<file path="src/rtl/fetch_controller.sv">
// fetch_controller: single-outstanding instruction fetch FSM with redirect and stall handling.
// Optional misaligned-redirect checking is enabled by defining FETCH_MISALIGN_CHECK_EN.
module fetch_controller #(
  parameter int PC_WIDTH = 16,
  parameter logic [PC_WIDTH-1:0] RESET_PC = '0
) (
  input  logic                clk,
  input  logic                rst,
  input  logic                redirect_valid,
  input  logic [PC_WIDTH-1:0] redirect_pc,
  input  logic                stall,
  output logic                imem_req,
  output logic [PC_WIDTH-1:0] imem_addr,
  input  logic                imem_ack,
  input  logic [31:0]         imem_rdata,
  output logic                instr_valid,
  output logic [31:0]         instr,
  output logic [PC_WIDTH-1:0] instr_pc,
  output logic [PC_WIDTH-1:0] pc
`ifdef FETCH_MISALIGN_CHECK_EN
  ,
  output logic                misalign_err
`endif
);
  localparam logic [1:0] IDLE = 2'd0, WAIT = 2'd1, HOLD = 2'd2, DRAIN = 2'd3;
  logic [1:0] state;
  logic redir;
`ifdef FETCH_MISALIGN_CHECK_EN
  // a misaligned target is dropped entirely and only flagged
  assign redir = redirect_valid && redirect_pc[1:0] == 2'b00;
  always_ff @(posedge clk)
    if (rst) misalign_err <= 1'b0;
    else if (redirect_valid && redirect_pc[1:0] != 2'b00) misalign_err <= 1'b1;
`else
  assign redir = redirect_valid;
`endif
  always_ff @(posedge clk) begin
    if (rst) begin
      state       <= IDLE;
      pc          <= RESET_PC;
      imem_req    <= 1'b0;
      imem_addr   <= '0;
      instr_valid <= 1'b0;
      instr       <= '0;
      instr_pc    <= '0;
    end else begin
      case (state)
        IDLE: begin
          imem_req  <= 1'b1;
          imem_addr <= redir ? redirect_pc : pc;
          pc        <= redir ? redirect_pc : pc;
          state     <= WAIT;
        end
        WAIT:
          if (redir) begin
            pc <= redirect_pc;
            imem_req <= !imem_ack;
            state <= imem_ack ? IDLE : DRAIN;
          end else if (imem_ack) begin
            instr       <= imem_rdata;
            instr_pc    <= imem_addr;
            instr_valid <= 1'b1;
            pc          <= pc + PC_WIDTH'(4);
            imem_req    <= 1'b0;
            state       <= HOLD;
          end
        DRAIN: begin
          if (redir) pc <= redirect_pc;
          if (imem_ack) begin
            imem_req <= 1'b0;
            state    <= IDLE;
          end
        end
        HOLD:
          if (redir) begin
            instr_valid <= 1'b0;
            pc          <= redirect_pc;
            state       <= IDLE;
          end else if (!stall) begin
            instr_valid <= 1'b0;
            imem_addr   <= pc;
            imem_req    <= 1'b1;
            state       <= WAIT;
          end
        default: state <= IDLE;
      endcase
    end
  end
endmodule

</file>
<file path="config.mk">
export PLATFORM = asap7
export DESIGN_NAME = fetch_controller
export DESIGN_NICKNAME = d
export VERILOG_FILES = /design/src/rtl/fetch_controller.sv
export SDC_FILE = /design/constraint.sdc
export NUM_CORES = 1
export LEC_CHECK = 0
export BUFFER_PORTS_ARGS = -buffer_cell BUFx2_ASAP7_75t_R
export CAP_MARGIN = 20
export CORE_MARGIN = 2.5
export CORE_UTILIZATION = 45
export CORNER = BC
export DETAILED_ROUTE_END_ITERATION = 8
export GPL_ROUTABILITY_DRIVEN = 0
export PLACE_DENSITY = 0.8
export SKIP_CTS_REPAIR_TIMING = 1
export SLEW_MARGIN = 20
export SYNTH_ARGS = -nofsm -noshare
export SYNTH_HDL_FRONTEND = slang
export SYNTH_SLANG_ARGS = --single-unit
</file>
<file path="constraint.sdc">
# times in ps, capacitances in fF
create_clock -name clk -period 260 [get_ports clk]
set_clock_uncertainty 5 [all_clocks]
set_input_delay 13 -clock clk [delete_from_list [all_inputs] [get_ports clk]]
set_output_delay 13 -clock clk [all_outputs]
set_load 2 [all_outputs]
</file>
<file path="asap7_excerpts/config.mk">
# Excerpt of asap7/config.mk
# The design's config.mk overrides what is set with ?=.
export DONT_USE_CELLS          = *x1p*_ASAP7* *xp*_ASAP7*
export DONT_USE_CELLS          += SDF* ICG*
export IO_PLACER_H             ?= M4
export IO_PLACER_V             ?= M5
export PLACE_DENSITY ?= 0.60
export MIN_ROUTING_LAYER       ?= M2
export MIN_CLK_ROUTING_LAYER   ?= M4
export MAX_ROUTING_LAYER       ?= M7
</file>
<file path="asap7_excerpts/tech.lef">
# Excerpt of asap7/lef/asap7_tech_1x_201209.lef
LAYER M2
  TYPE ROUTING ;
  DIRECTION HORIZONTAL ;
  WIDTH 0.018 ;
  PITCH 0.045 0.036 ;
END M2
LAYER M3
  TYPE ROUTING ;
  DIRECTION VERTICAL ;
  PITCH 0.036 ;
  WIDTH 0.018 ;
END M3
LAYER M4
  TYPE ROUTING ;
  DIRECTION HORIZONTAL ;
  PITCH 0.048 ;
  WIDTH 0.024 ;
END M4
LAYER M5
  TYPE ROUTING ;
  DIRECTION VERTICAL ;
  PITCH 0.048 ;
  WIDTH 0.024 ;
END M5
LAYER M6
  TYPE ROUTING ;
  DIRECTION HORIZONTAL ;
  PITCH 0.064 ;
  WIDTH 0.032 ;
END M6
LAYER M7
  TYPE ROUTING ;
  DIRECTION VERTICAL ;
  PITCH 0.064 ;
  WIDTH 0.032 ;
  TYPE ROUTING ;
  DIRECTION VERTICAL ;
END M7
# Excerpt of asap7/lef/asap7sc7p5t_28_R_1x_220121a.lef
SITE asap7sc7p5t
  CLASS CORE ;
  SIZE 0.054 BY 0.270 ;
END asap7sc7p5t
</file>
<file path="asap7_excerpts/setRC.tcl">
# Excerpt of asap7/setRC.tcl
# Resistance in kohm and capacitance in fF, per um of wire. Final timing uses extracted values instead.
set_layer_rc -layer M2 -resistance 4.62311E-02 -capacitance 1.84542E-01
set_layer_rc -layer M3 -resistance 3.63251E-02 -capacitance 1.53955E-01
set_layer_rc -layer M4 -resistance 2.03083E-02 -capacitance 1.89434E-01
set_layer_rc -layer M5 -resistance 1.93005E-02 -capacitance 1.71593E-01
set_layer_rc -layer M6 -resistance 1.18619E-02 -capacitance 1.76146E-01
set_layer_rc -layer M7 -resistance 1.25311E-02 -capacitance 1.47030E-01
set_wire_rc -signal -resistance 3.23151E-02 -capacitance 1.73323E-01
set_wire_rc -clock -resistance 5.13971E-02 -capacitance 1.44549E-01
</file>
<file path="asap7_excerpts/cells.lib">
/* Parts of the Liberty data used for synthesis and timing (excerpt, values as in the source). It
   holds, for a selection of cell families, the type with the most total area after synthesis of run
   1. It also covers part of the worst setup path after layout of run 1. Delay tables are given for
   some arcs of that path, cut to the rows and columns near its slews and loads. Where several
   tables fit an arc's edges, the slowest sets its delay; tables that set no delay on this path are
   left out. Units and nominal conditions, the same in each file, are given once. Other cells,
   attributes and tables are omitted. */
/* asap7/lib/NLDM/asap7sc7p5t_INVBUF_RVT_FF_nldm_220122.lib.gz */
library (asap7sc7p5t_INVBUF_RVT_FF_nldm_211120) {
  delay_model : table_lookup;
  capacitive_load_unit (1,ff);
  leakage_power_unit : "1pW";
  time_unit : "1ps";
  voltage_unit : "1V";
  nom_temperature : 0;
  nom_voltage : 0.77;
  operating_conditions (PVT_0P77V_0C) {
    process : 1;
    temperature : 0;
    voltage : 0.77;
  }
  lu_table_template (delay_template_7x7_x1) {
    variable_1 : input_net_transition;
    variable_2 : total_output_net_capacitance;
  }
  cell (INVx1_ASAP7_75t_R) {
    area : 0.04374;
    leakage_power () {
      value : 32.6162;
    }
    pin (Y) {
      direction : output;
      function : "!A";
    }
    pin (A) {
      direction : input;
      capacitance : 0.683716;
    }
  }
  cell (INVx4_ASAP7_75t_R) {
    area : 0.08748;
    pin (Y) {
      direction : output;
      function : "!A";
      timing () {
        related_pin : "A";
        timing_sense : negative_unate;
        timing_type : combinational;
        cell_fall (delay_template_7x7_x1) {
          index_1 ("20, 40, 80, 160");
          index_2 ("2.88, 5.76, 11.52");
          values ( \
            "7.1301, 9.94438, 14.2799", \
            "8.92144, 12.7233, 18.5092", \
            "11.0377, 16.0549, 23.7121", \
            "13.2269, 19.9638, 30.1492" \
          );
        }
      }
    }
    pin (A) {
      direction : input;
      capacitance : 2.5933;
    }
  }
}
/* asap7/lib/NLDM/asap7sc7p5t_OA_RVT_FF_nldm_211120.lib.gz */
library (asap7sc7p5t_OA_RVT_FF_nldm_211120) {
  lu_table_template (delay_template_7x7_x1) {
    variable_1 : input_net_transition;
    variable_2 : total_output_net_capacitance;
  }
  cell (OA211x2_ASAP7_75t_R) {
    area : 0.11664;
    leakage_power () {
      value : 109.87;
    }
    pin (Y) {
      direction : output;
      function : "(A1 * B * C) + (A2 * B * C)";
      timing () {
        related_pin : "B";
        timing_sense : positive_unate;
        timing_type : combinational;
        when : "(A1 * !A2 * C)";
        cell_rise (delay_template_7x7_x1) {
          index_1 ("10, 20, 40");
          index_2 ("1.44, 2.88");
          values ( \
            "21.0047, 23.8775", \
            "23.1398, 26.0131", \
            "26.4805, 29.3783" \
          );
        }
      }
    }
    pin (A1) {
      direction : input;
      capacitance : 0.541166;
    }
    pin (A2) {
      direction : input;
      capacitance : 0.570419;
    }
    pin (B) {
      direction : input;
      capacitance : 0.437017;
    }
    pin (C) {
      direction : input;
      capacitance : 0.447261;
    }
  }
}
/* asap7/lib/NLDM/asap7sc7p5t_SIMPLE_RVT_FF_nldm_211120.lib.gz */
library (asap7sc7p5t_SIMPLE_RVT_FF_nldm_250407) {
  lu_table_template (delay_template_7x7) {
    variable_1 : input_net_transition;
    variable_2 : total_output_net_capacitance;
  }
  cell (NAND2x1_ASAP7_75t_R) {
    area : 0.08748;
    cell_leakage_power : 73.0228;
    leakage_power () {
      value : 73.0228;
    }
    pin (Y) {
      direction : output;
      function : "(!A) + (!B)";
      timing () {
        related_pin : "B";
        timing_sense : negative_unate;
        timing_type : combinational;
        cell_rise (delay_template_7x7) {
          index_1 ("20, 40, 80");
          index_2 ("0.72, 1.44, 2.88");
          values ( \
            "10.0462, 12.84, 17.2648", \
            "13.3297, 16.99, 22.7989", \
            "18.2496, 23.0692, 30.6842" \
          );
        }
      }
    }
    pin (A) {
      direction : input;
      capacitance : 1.07898;
    }
    pin (B) {
      direction : input;
      capacitance : 1.08055;
    }
  }
  cell (OR2x6_ASAP7_75t_R) {
    area : 0.17496;
    pin (Y) {
      direction : output;
      function : "(A) + (B)";
      timing () {
        related_pin : "B";
        timing_sense : positive_unate;
        timing_type : combinational;
        cell_fall (delay_template_7x7) {
          index_1 ("5, 10, 20");
          index_2 ("46.08, 92.16");
          values ( \
            "38.9046, 57.3727", \
            "40.1195, 58.591", \
            "42.4409, 60.9143" \
          );
        }
      }
    }
    pin (A) {
      direction : input;
      capacitance : 1.11296;
    }
    pin (B) {
      direction : input;
      capacitance : 1.10821;
    }
  }
}
/* asap7/lib/NLDM/asap7sc7p5t_SEQ_RVT_FF_nldm_220123.lib */
library (asap7sc7p5t_SEQ_RVT_FF_nldm_220123) {
  lu_table_template (delay_template_7x7) {
    variable_1 : input_net_transition;
    variable_2 : total_output_net_capacitance;
  }
  cell (DFFHQNx1_ASAP7_75t_R) {
    area : 0.2916;
    leakage_power () {
      value : 150.698;
    }
    pin (QN) {
      direction : output;
      function : "IQN";
      timing () {
        related_pin : "CLK";
        timing_sense : non_unate;
        timing_type : rising_edge;
        cell_rise (delay_template_7x7) {
          index_1 ("20, 40");
          index_2 ("5.76, 11.52");
          values ( \
            "55.7888, 71.7458", \
            "59.4977, 75.4545" \
          );
        }
      }
    }
    pin (CLK) {
      direction : input;
      capacitance : 0.52201;
    }
    pin (D) {
      direction : input;
      capacitance : 0.62135;
    }
    ff (IQN,IQNN) {
      clocked_on : "CLK";
      next_state : "!D";
    }
  }
}
</file>
# == Cells and area after synthesis of run 1, for the excerpt's cell types ==
# synth_cells_by_type
cell_type,n,area_um2
DFFHQNx1,84,24.494
OA211x2,74,8.631
NAND2x1,72,6.299
INVx1,90,3.937
OR2x6,1,0.175
INVx4,1,0.087
types not in the excerpt (25),143,15.528
total,465,59.151

# == Cell delays on the worst setup path of the routed design of run 1 ==
# Extracted parasitics: loads include the wires, and delays are computed at the effective capacitance, not at the whole load.
# layout_launch
path_kind,reg-to-reg
launch_clk_at_ps,48.5
# layout_path_arcs
cell_type,arc,edge_in_out,wire_delay_in_ps,input_slew_ps,load_cap_fF,arc_delay_ps,t_out_ps
DFFHQNx1,CLK to QN,rise to rise,0.0,20.5,7.77,61.2,109.7
INVx4,A to Y,rise to fall,0.5,55.1,4.00,11.3,121.5
OR3x1,A to Y,fall to fall,0.2,15.7,1.86,24.6,146.3
OR2x6,B to Y,fall to fall,0.1,15.1,48.60,34.0,180.5
BUFx6f,A to Y,fall to fall,19.6,78.8,18.32,33.8,233.8
NAND2x1,B to Y,fall to rise,2.3,23.7,0.66,10.4,246.6
OA211x2,B to Y,rise to rise,0.1,12.6,0.82,20.3,267.0
BUFx2,A to Y,rise to rise,0.1,9.6,0.92,13.4,280.4
# layout_capture
t_arrival_ps,280.5
t_required_ps,296.4
slack_ps,15.9

==> results of run 1 <==
-- logic make-up after synthesis --
logic type,Yosys count,share of synthesized area
buffers and inverters,127,0.1260
and+or+nand+nor,124,0.1903
AOI/OAI and AO/OA,126,0.2588
DFF,84,0.4141
xor gates and xnor gates,4,0.01085
-- worst max-delay path by stage --
stage,from,to,slack (ps),cells past startpoint
after floorplan,state[1],instr_pc[0],63,9
after global placement,state[1],instr[5],45,6
after detailed placement,state[1],instr[11],42,6
after CTS,state[0],imem_addr[1],43,5
after global routing,state[1],instr[6],11,7
final,state[1],instr[6],16,7
-- stage by stage --
step / worst slack, ps / hold slack [ps] / area [µm²] / cells
2_1_floorplan: 62.81 / 11.07 / 59.15 / 465
3_3_place_gp: 45.50 / 25.71 / 68.76 / 653
3_5_place_dp: 42.20 / 25.95 / 68.76 / 653
4_1_cts: 43.39 / -28.31 / 71.03 / 669
5_1_grt: 10.93 / 0.09726 / 80.58 / 800
6_report: 15.89 / 1.884 / 80.58 / 800
-- cell type report --
cell class / instances / share of cell area
clock buffer: 13 / 0.02515
clock inverter: 3 / 0.003076
inverter: 91 / 0.04994
multi-input combinational: 254 / 0.3376
sequential: 84 / 0.3040
tap: 82 / 0.02967
timing repair buffer: 273 / 0.2506
-- cell usage after synthesis, types with 2 or more instances --
cell type   n  area, µm²
AND2x2      6     0.5249
AND3x1      7     0.6124
AO21x1     11     0.9623
AO32x1      2     0.2333
AOI211x1   17      2.974
AOI21x1     3     0.3499
BUFx12f     2     0.5249
BUFx2      25      1.823
BUFx3       2     0.1750
BUFx4f      4     0.4666
BUFx6f      3     0.4374
DFFHQNx1   84      24.49
INVx1      90      3.937
NAND2x1    72      6.299
NOR2x1      9     0.7873
OA211x2    74      8.631
OA21x2      9     0.9185
OAI21x1     7     0.8165
OAI22x1     2     0.2916
OR2x2       2     0.1750
OR3x1      15      1.312
OR4x1       3     0.3062
OR5x1       5     0.5832
XNOR2x2     4     0.6415
-- metal layers --
metal | GRT usage | vias to the layer above | share of wire | wire (µm)
M5 | 0.03072 | 0 | 0.058 | 96
M6 | 0 | 0 | 0 | 0
M7 | 0 | - | 0 | 0
M1 | - | 2041 | - | -
M4 | 0.03673 | 72 | 0.13 | 213
M2 | 0.1352 | 2620 | 0.35 | 573
M3 | 0.1100 | 344 | 0.46 | 766
-- worst reg2reg max path, stage delays in order, from the launching register on --
cell and delay (ps):
DFFHQNx1 61, INVx4 12, OR3x1 25, OR2x6 34, BUFx6f 53, NAND2x1 13, OA211x2 20, BUFx2 13
-- registers in the layout, indices dropped and copies added (netlist names) --
signal,cells
imem_req,1
imem_addr,16
instr_pc,16
instr_valid,1
pc,16
state,2
instr,32
-- power groups by stage --
stage | combinational [mW] | clock, mW | sequential [mW]
finish | 0.276 | 0.393 | 0.562
global placement | 0.229 | 0 | 0.580
floorplan | 0.176 | 0 | 0.570
CTS | 0.233 | 0.395 | 0.562
global route | 0.290 | 0.410 | 0.564
detailed placement | 0.232 | 0 | 0.580
==> out/qor.csv, run 1 <==
metric,value,unit
maxSlewViolCount,0,
dieArea,271.1,µm²
powerDensity,15280,nW/µm²
grt_pass1_vias,4145,
synth-seq-cells,84,
grt_overflow,0,
synth-seq-area-share,0.4141,
critPathMaxStageDelay,61,ps
syn_area,59.15,µm²
clk_pin_slew,20,ps
setup_viol,0,
drv_cap,0,
rsz0062_at_grt,false,
nets,766,
status,finished clean,
fillers,621,
cts.sinks,84,
crit_chain,"INVx4, OR3x1, OR2x6, BUFx6f, NAND2x1, OA211x2, BUFx2",
p_leak,47.94,nW
reg2reg_to,instr[6],
worstHoldStart,redirect_valid,
hold_viol,0,
switching_share,0.2798,
htree_levels,3,
ios,135,
cts_buffers,9,
synth.net_count,518,
p_seq_frac,0.457,
grt_first_pass_wirelength,2175,µm
area_delta_synth_final,36.23,%
critPathKind,flip-flop to flip-flop,
async_flop_share,0,
max-slew-margin-rel,0.6070,
vias_per_cell,6.346,
cts_tree,built,
diodes,0,
hold_class,primary input to flip-flop,
drc,0,
rr_worst_depth,7,
fin_tns_setup,0,ps
peakVddDrop,6.255,mV
tightest_slew,125.8,ps
drt_iter0_drc,121,
portBuffers,134,
clk_latency,49,ps
synth_warnings,1,
p_comb_frac,0.224,
final_cell_mix,"BUFx2, INVx1, DFFHQNx1",
root_buffer,BUFx4,
cts_buffer_depth,2,
switching_power,0.3444,mW
initial_core_util,0.4690,
multi_input_area,27.21,µm²
synth_cell_types,31,
die_w,16.47,µm
holdPathStages,3,
r2r-start,state[1],
grt_max_degree,63,
cp_max_fo,49,
wl_per_cell,2.063,µm
drt_pass1_iterations,4,
die_h,16.47,µm
layout-drive-gt1-share,0.5390,
utilization,0.6389,
hold_end,pc[4],
coreArea,126.1,µm²
crit_buf_inv,3,
cp-start-kind,flip-flop,
track_usage,0.06315,
totalWireLength,1650,µm
endpoint_kind,flip-flop,
fmax,4097,MHz
seqCellArea,24.49,µm²
via_count,5077,
slowest_stage,DFFHQNx1,
clock_power_share,0.319,
syn-mean-instance-area,0.1272,µm²
cp.arrival,281,ps
rows,41,
intPower,0.8867,mW
crit_required,296,ps
syn_inst,465,
reg2reg_slack,16,ps
place.detailed.hpwl,1115,µm
synthFlopType,DFFHQNx1,
period_needed,244.1,ps
cp_top_family,simple AND/OR/NAND/NOR gates,
final_common_cell,BUFx2,
finalCritPeriodShare,0.9389,
power,1.231,mW
ant_nets,0,
Note: power is estimated with default switching activity, not from simulation.
==> run 2, diff against run 1 <==
ABC_AREA = 1   (was unset)
==> out/qor.csv, run 2 <==
metric,value,unit
synth_area_leaders,"DFFHQNx1, OA21x2, INVx1",
die_w,16.80,µm
dieArea,282.1,µm²
syn_inst,525,
via_count,5371,
setup_viol,0,
nets,805,
fin_ws,27.86,ps
grtUsagem4,0.03444,
final_common_cell,BUFx2,
p_leak,50.86,nW
m3_usage,0.1187,
cts_buffers,9,
place_ws,29.34,ps
syn-mean-instance-area,0.1193,µm²
regMostFlops,instr,
final_area,84.11,µm²
fin_cells,841,
holdPathStages,6,
critPathKind,flip-flop to flip-flop,
htree_levels,3,
synth_warnings,1,
root_buffer,BUFx4,
endpoint_kind,flip-flop,
cts_buffer_depth,2,
synth_cell_types,28,
power,1.491,mW
cp.arrival,274,ps
grt.busiest_layer,M2,
tightest_slew,88.45,ps
hold_viol,0,
reg2reg_slack,28,ps
seqCellArea,24.49,µm²
grt_max_degree,45,
die_h,16.80,µm
final_cell_mix,"BUFx2, OA21x2, INVx1",
ant_nets,0,
grt_pass1_vias,4597,
async_flop_share,0,
vias_per_cell,6.386,
layout-drive-gt1-share,0.5284,
fin_tns_setup,0,ps
powerDensity,17730,nW/µm²
reg2reg_to,instr_pc[4],
synth.net_count,578,
status,finished clean,
rr_worst_depth,6,
crit_required,302,ps
coreArea,132.9,µm²
largest_reg_flops,32,
drt_iter0_drc,83,
multi_input_area,31.23,µm²
totalWireLength,1733,µm
track_usage,0.06809,
clk_pin_slew,20,ps
synth_top_area_cell,DFFHQNx1,
synth.top_cell.area_share,0.3911,
cp-start-kind,flip-flop,
synth-seq-area-share,0.3911,
hold_end,pc[14],
cts.sinks,84,
cp_max_fo,33,
maxSlewViolCount,0,
worstHoldStart,redirect_pc[14],
wl_per_cell,2.061,µm
drc,0,
hold_class,primary input to flip-flop,
fmax,4308,MHz
yosysMostFrequentCell,OA21x2,
place.detailed.hpwl,1264,µm
placed_cells_incl_taps,724,
grt.m2_usage,0.1461,
diodes,0,
synth-seq-cells,84,
rows,42,
cts_tree,built,
portBuffers,134,
ios,135,
rsz0062_at_grt,false,
placed_cell_area,73.50,µm²
utilization,0.6330,
max-slew-margin-rel,0.7236,
grt_overflow,0,
synthFlopType,DFFHQNx1,
area_delta_synth_final,34.29,%
finalCritPeriodShare,0.8928,
clk_latency,48,ps
drt_pass1_iterations,2,
grt_first_pass_wirelength,2440,µm
fillers,657,
syn_area,62.64,µm²
initial_core_util,0.4714,
holdWs,1.074,ps
period_needed,232.1,ps
drv_cap,0,
worstSetupStartpoint,state[1],
r2r-start,state[1],
synthTopCellsByCount,"OA21x2, INVx1, DFFHQNx1",
peakVddDrop,6.893,mV
## run 2: cell count changes in the layout (fill, tap and decap cells not counted), sizes merged, moves of 6 or more
cell / delta
AOI21: +22
BUF: -23
NOR2: +32
OAI21: +8
OA21: +107
OA211: -70
AOI211: -17
NAND2: -36
AO21: +30
OR3: -14
INV: +6
## run 2: cell type report
type / count / area share
Inverter: 100 / 0.05287
Tap cell: 84 / 0.02912
Clock buffer: 16 / 0.03865
Multi-Input combinational cell: 310 / 0.3713
Sequential cell: 84 / 0.2912
Timing Repair Buffer: 247 / 0.2168
## run 2: worst max-delay path by stage
| stage | slack (ps) | to | cells after the start |
|---|---|---|---|
| after floorplan | 53 | instr_pc[0] | 8 |
| after global placement | 34 | instr_pc[7] | 6 |
| after detailed placement | 29 | instr_pc[8] | 6 |
| after CTS | 33 | instr_pc[4] | 6 |
| after global routing | 20 | instr_pc[4] | 6 |
| final | 28 | instr_pc[4] | 6 |
## run 2: where the power goes
part           switching, mW  total, mW  internal [mW]
Sequential            0.0263      0.574          0.548
Clock                  0.182      0.529          0.347
Combinational          0.203      0.388          0.185
Total                  0.412       1.49           1.08
## run 2: cells by family (layout without fill, tap and decap cells)
| family | after synthesis | count (layout) | share of synthesized area |
|---|---|---|---|
| compound gates | 208 | 208 | 0.3461 |
| buf+inv | 131 | 363 | 0.1103 |
| simple gates | 102 | 102 | 0.1525 |
| flops | 84 | 84 | 0.3911 |
## run 2: worst max-delay path: stages, from the launching register on
cell      delay, ps
DFFHQNx1         53
NAND2x2          24
NOR2x2           21
NAND2x2          40
INVx2            11
BUFx3            31
OA21x2           28
## run 2: layer usage
| metal | wire, µm | part of all wire | vias to the layer above |
|---|---|---|---|
| M1 | - | - | 2140 |
| M2 | 656 | 0.38 | 2782 |
| M3 | 770 | 0.44 | 369 |
| M4 | 201 | 0.12 | 80 |
| M5 | 104 | 0.060 | 0 |
| M6 | 0 | 0 | 0 |
| M7 | 0 | 0 | - |
==> run 3, diff against run 2 <==
CORE_UTILIZATION = 50   (was 45)
PLACE_DENSITY = 0.86   (was 0.8)
==> out/qor.csv, run 3 (synthesis results as in run 2) <==
metric,value,unit
status,finished clean,
cts.sinks,84,
dieArea,262.2,µm²
worstHoldStart,redirect_pc[3],
clk_pin_slew,21,ps
die_h,16.19,µm
regMostFlops,instr,
rsz0062_at_grt,false,
powerDensity,16840,nW/µm²
critPathKind,flip-flop to flip-flop,
drt_pass1_iterations,4,
cp_max_fo,12,
drt_iter0_drc,126,
cts_buffers,9,
rows,40,
hold_end,imem_addr[3],
diodes,0,
wl_per_cell,2.110,µm
grt_overflow,0,
grt_max_degree,61,
peakVddDrop,9.011,mV
maxSlewViolCount,0,
hold_viol,0,
max-slew-margin-rel,0.5775,
final_cell_mix,"BUFx2, OA21x2, INVx1",
hold_class,primary input to flip-flop,
cts_tree,built,
cts_buffer_depth,2,
vias_per_cell,6.501,
p_leak,50.28,nW
htree_levels,3,
grt_first_pass_wirelength,2427,µm
area_delta_synth_final,33.26,%
rr_worst_depth,9,
initial_core_util,0.5214,
ios,135,
layout-drive-gt1-share,0.5290,
reg2reg_slack,26,ps
die_w,16.19,µm
final_common_cell,BUFx2,
coreArea,120.1,µm²
root_buffer,BUFx4,
cp.arrival,270,ps
r2r-start,state[1],
period_needed,234.0,ps
track_usage,0.07319,
portBuffers,134,
fmax,4274,MHz
via_count,5448,
tightest_slew,135.2,ps
totalWireLength,1768,µm
grt_pass1_vias,4578,
holdPathStages,6,
reg2reg_to,pc[6],
crit_required,296,ps
ant_nets,0,
clk_latency,48,ps
largest_reg_flops,32,
place.detailed.hpwl,1267,µm
finalCritPeriodShare,0.8999,
drv_cap,0,
placed_cells_incl_taps,720,
endpoint_kind,flip-flop,
fin_cells,838,
fillers,532,
cp-start-kind,flip-flop,
nets,806,
fin_tns_setup,0,ps
drc,0,
setup_viol,0,
==> run 3: changes by cell type in the layout (fill, tap and decap cells not counted) <==
cell	previous run	this run
BUFx3	11	10
BUFx6f	1	2
INVx3	1	2
INVx5	0	1
BUFx2	235	237
BUFx24	4	3
BUFx12	2	0
==> run 3: layout make-up <==
type                            instances  area, µm²  share of cell area
Multi-Input combinational cell        310      31.23              0.3741
Sequential cell                        84      24.49              0.2934
Inverter                              100      4.447             0.05328
Clock buffer                           14      2.420             0.02900
Timing Repair Buffer                  248      18.37              0.2201
Clock inverter                          2     0.1750            0.002096
Tap cell                               80      2.333             0.02795
==> run 3: worst max-delay path: stages, from the launching register on <==
cell and delay (ps):
DFFHQNx1 54, INVx1 15, NOR2x1 39, NAND2x1 23, NOR2x1 16, AND3x1 22, AOI21x1 7, BUFx2 16
AOI21x1 8, BUFx2 16
==> run 3: layer usage <==
| layer | track usage | routed length [µm] | share of wire |
|---|---|---|---|
| M7 | 0 | 0 | 0 |
| M6 | 0 | 0 | 0 |
| M5 | 0.03559 | 93 | 0.053 |
| M4 | 0.03943 | 222 | 0.13 |
| M3 | 0.1286 | 806 | 0.46 |
| M2 | 0.1580 | 647 | 0.37 |
==> run 3: worst max-delay path by stage <==
stage / startpoint / end / slack, ps / cells past startpoint
floorplan: state[0] / instr_pc[0] / 53 / 8
global placement: state[1] / pc[10] / 52 / 6
detailed placement: state[1] / instr[11] / 47 / 6
CTS: state[1] / pc[10] / 47 / 7
global route: state[1] / pc[6] / 21 / 9
finish: state[1] / pc[6] / 26 / 9
==> run 3: power by group <==
group | internal [mW] | switching (mW) | total, mW | leakage [nW]
Clock | 0.255 | 0.183 | 0.438 | 2.32
Sequential | 0.548 | 0.0270 | 0.575 | 13.7
Combinational | 0.187 | 0.205 | 0.393 | 34.3
==> run 3: through the flow <==
| step | setup slack (ps) | util | hold slack, ps | total power [mW] | cell area [µm²] |
|---|---|---|---|---|---|
| after floorplan | 52.54 | - | 12.05 | 0.8546 | 62.64 |
| after global placement | 51.78 | 0.6113 | 26.47 | 0.9436 | 73.44 |
| after detailed placement | 47.39 | 0.6113 | 26.70 | 0.9490 | 73.44 |
| after CTS | 47.18 | 0.6329 | -27.46 | 1.371 | 76.03 |
| after global routing | 20.64 | 0.6948 | 0.1453 | 1.442 | 83.47 |
| final | 26.02 | 0.6948 | 1.673 | 1.405 | 83.47 |
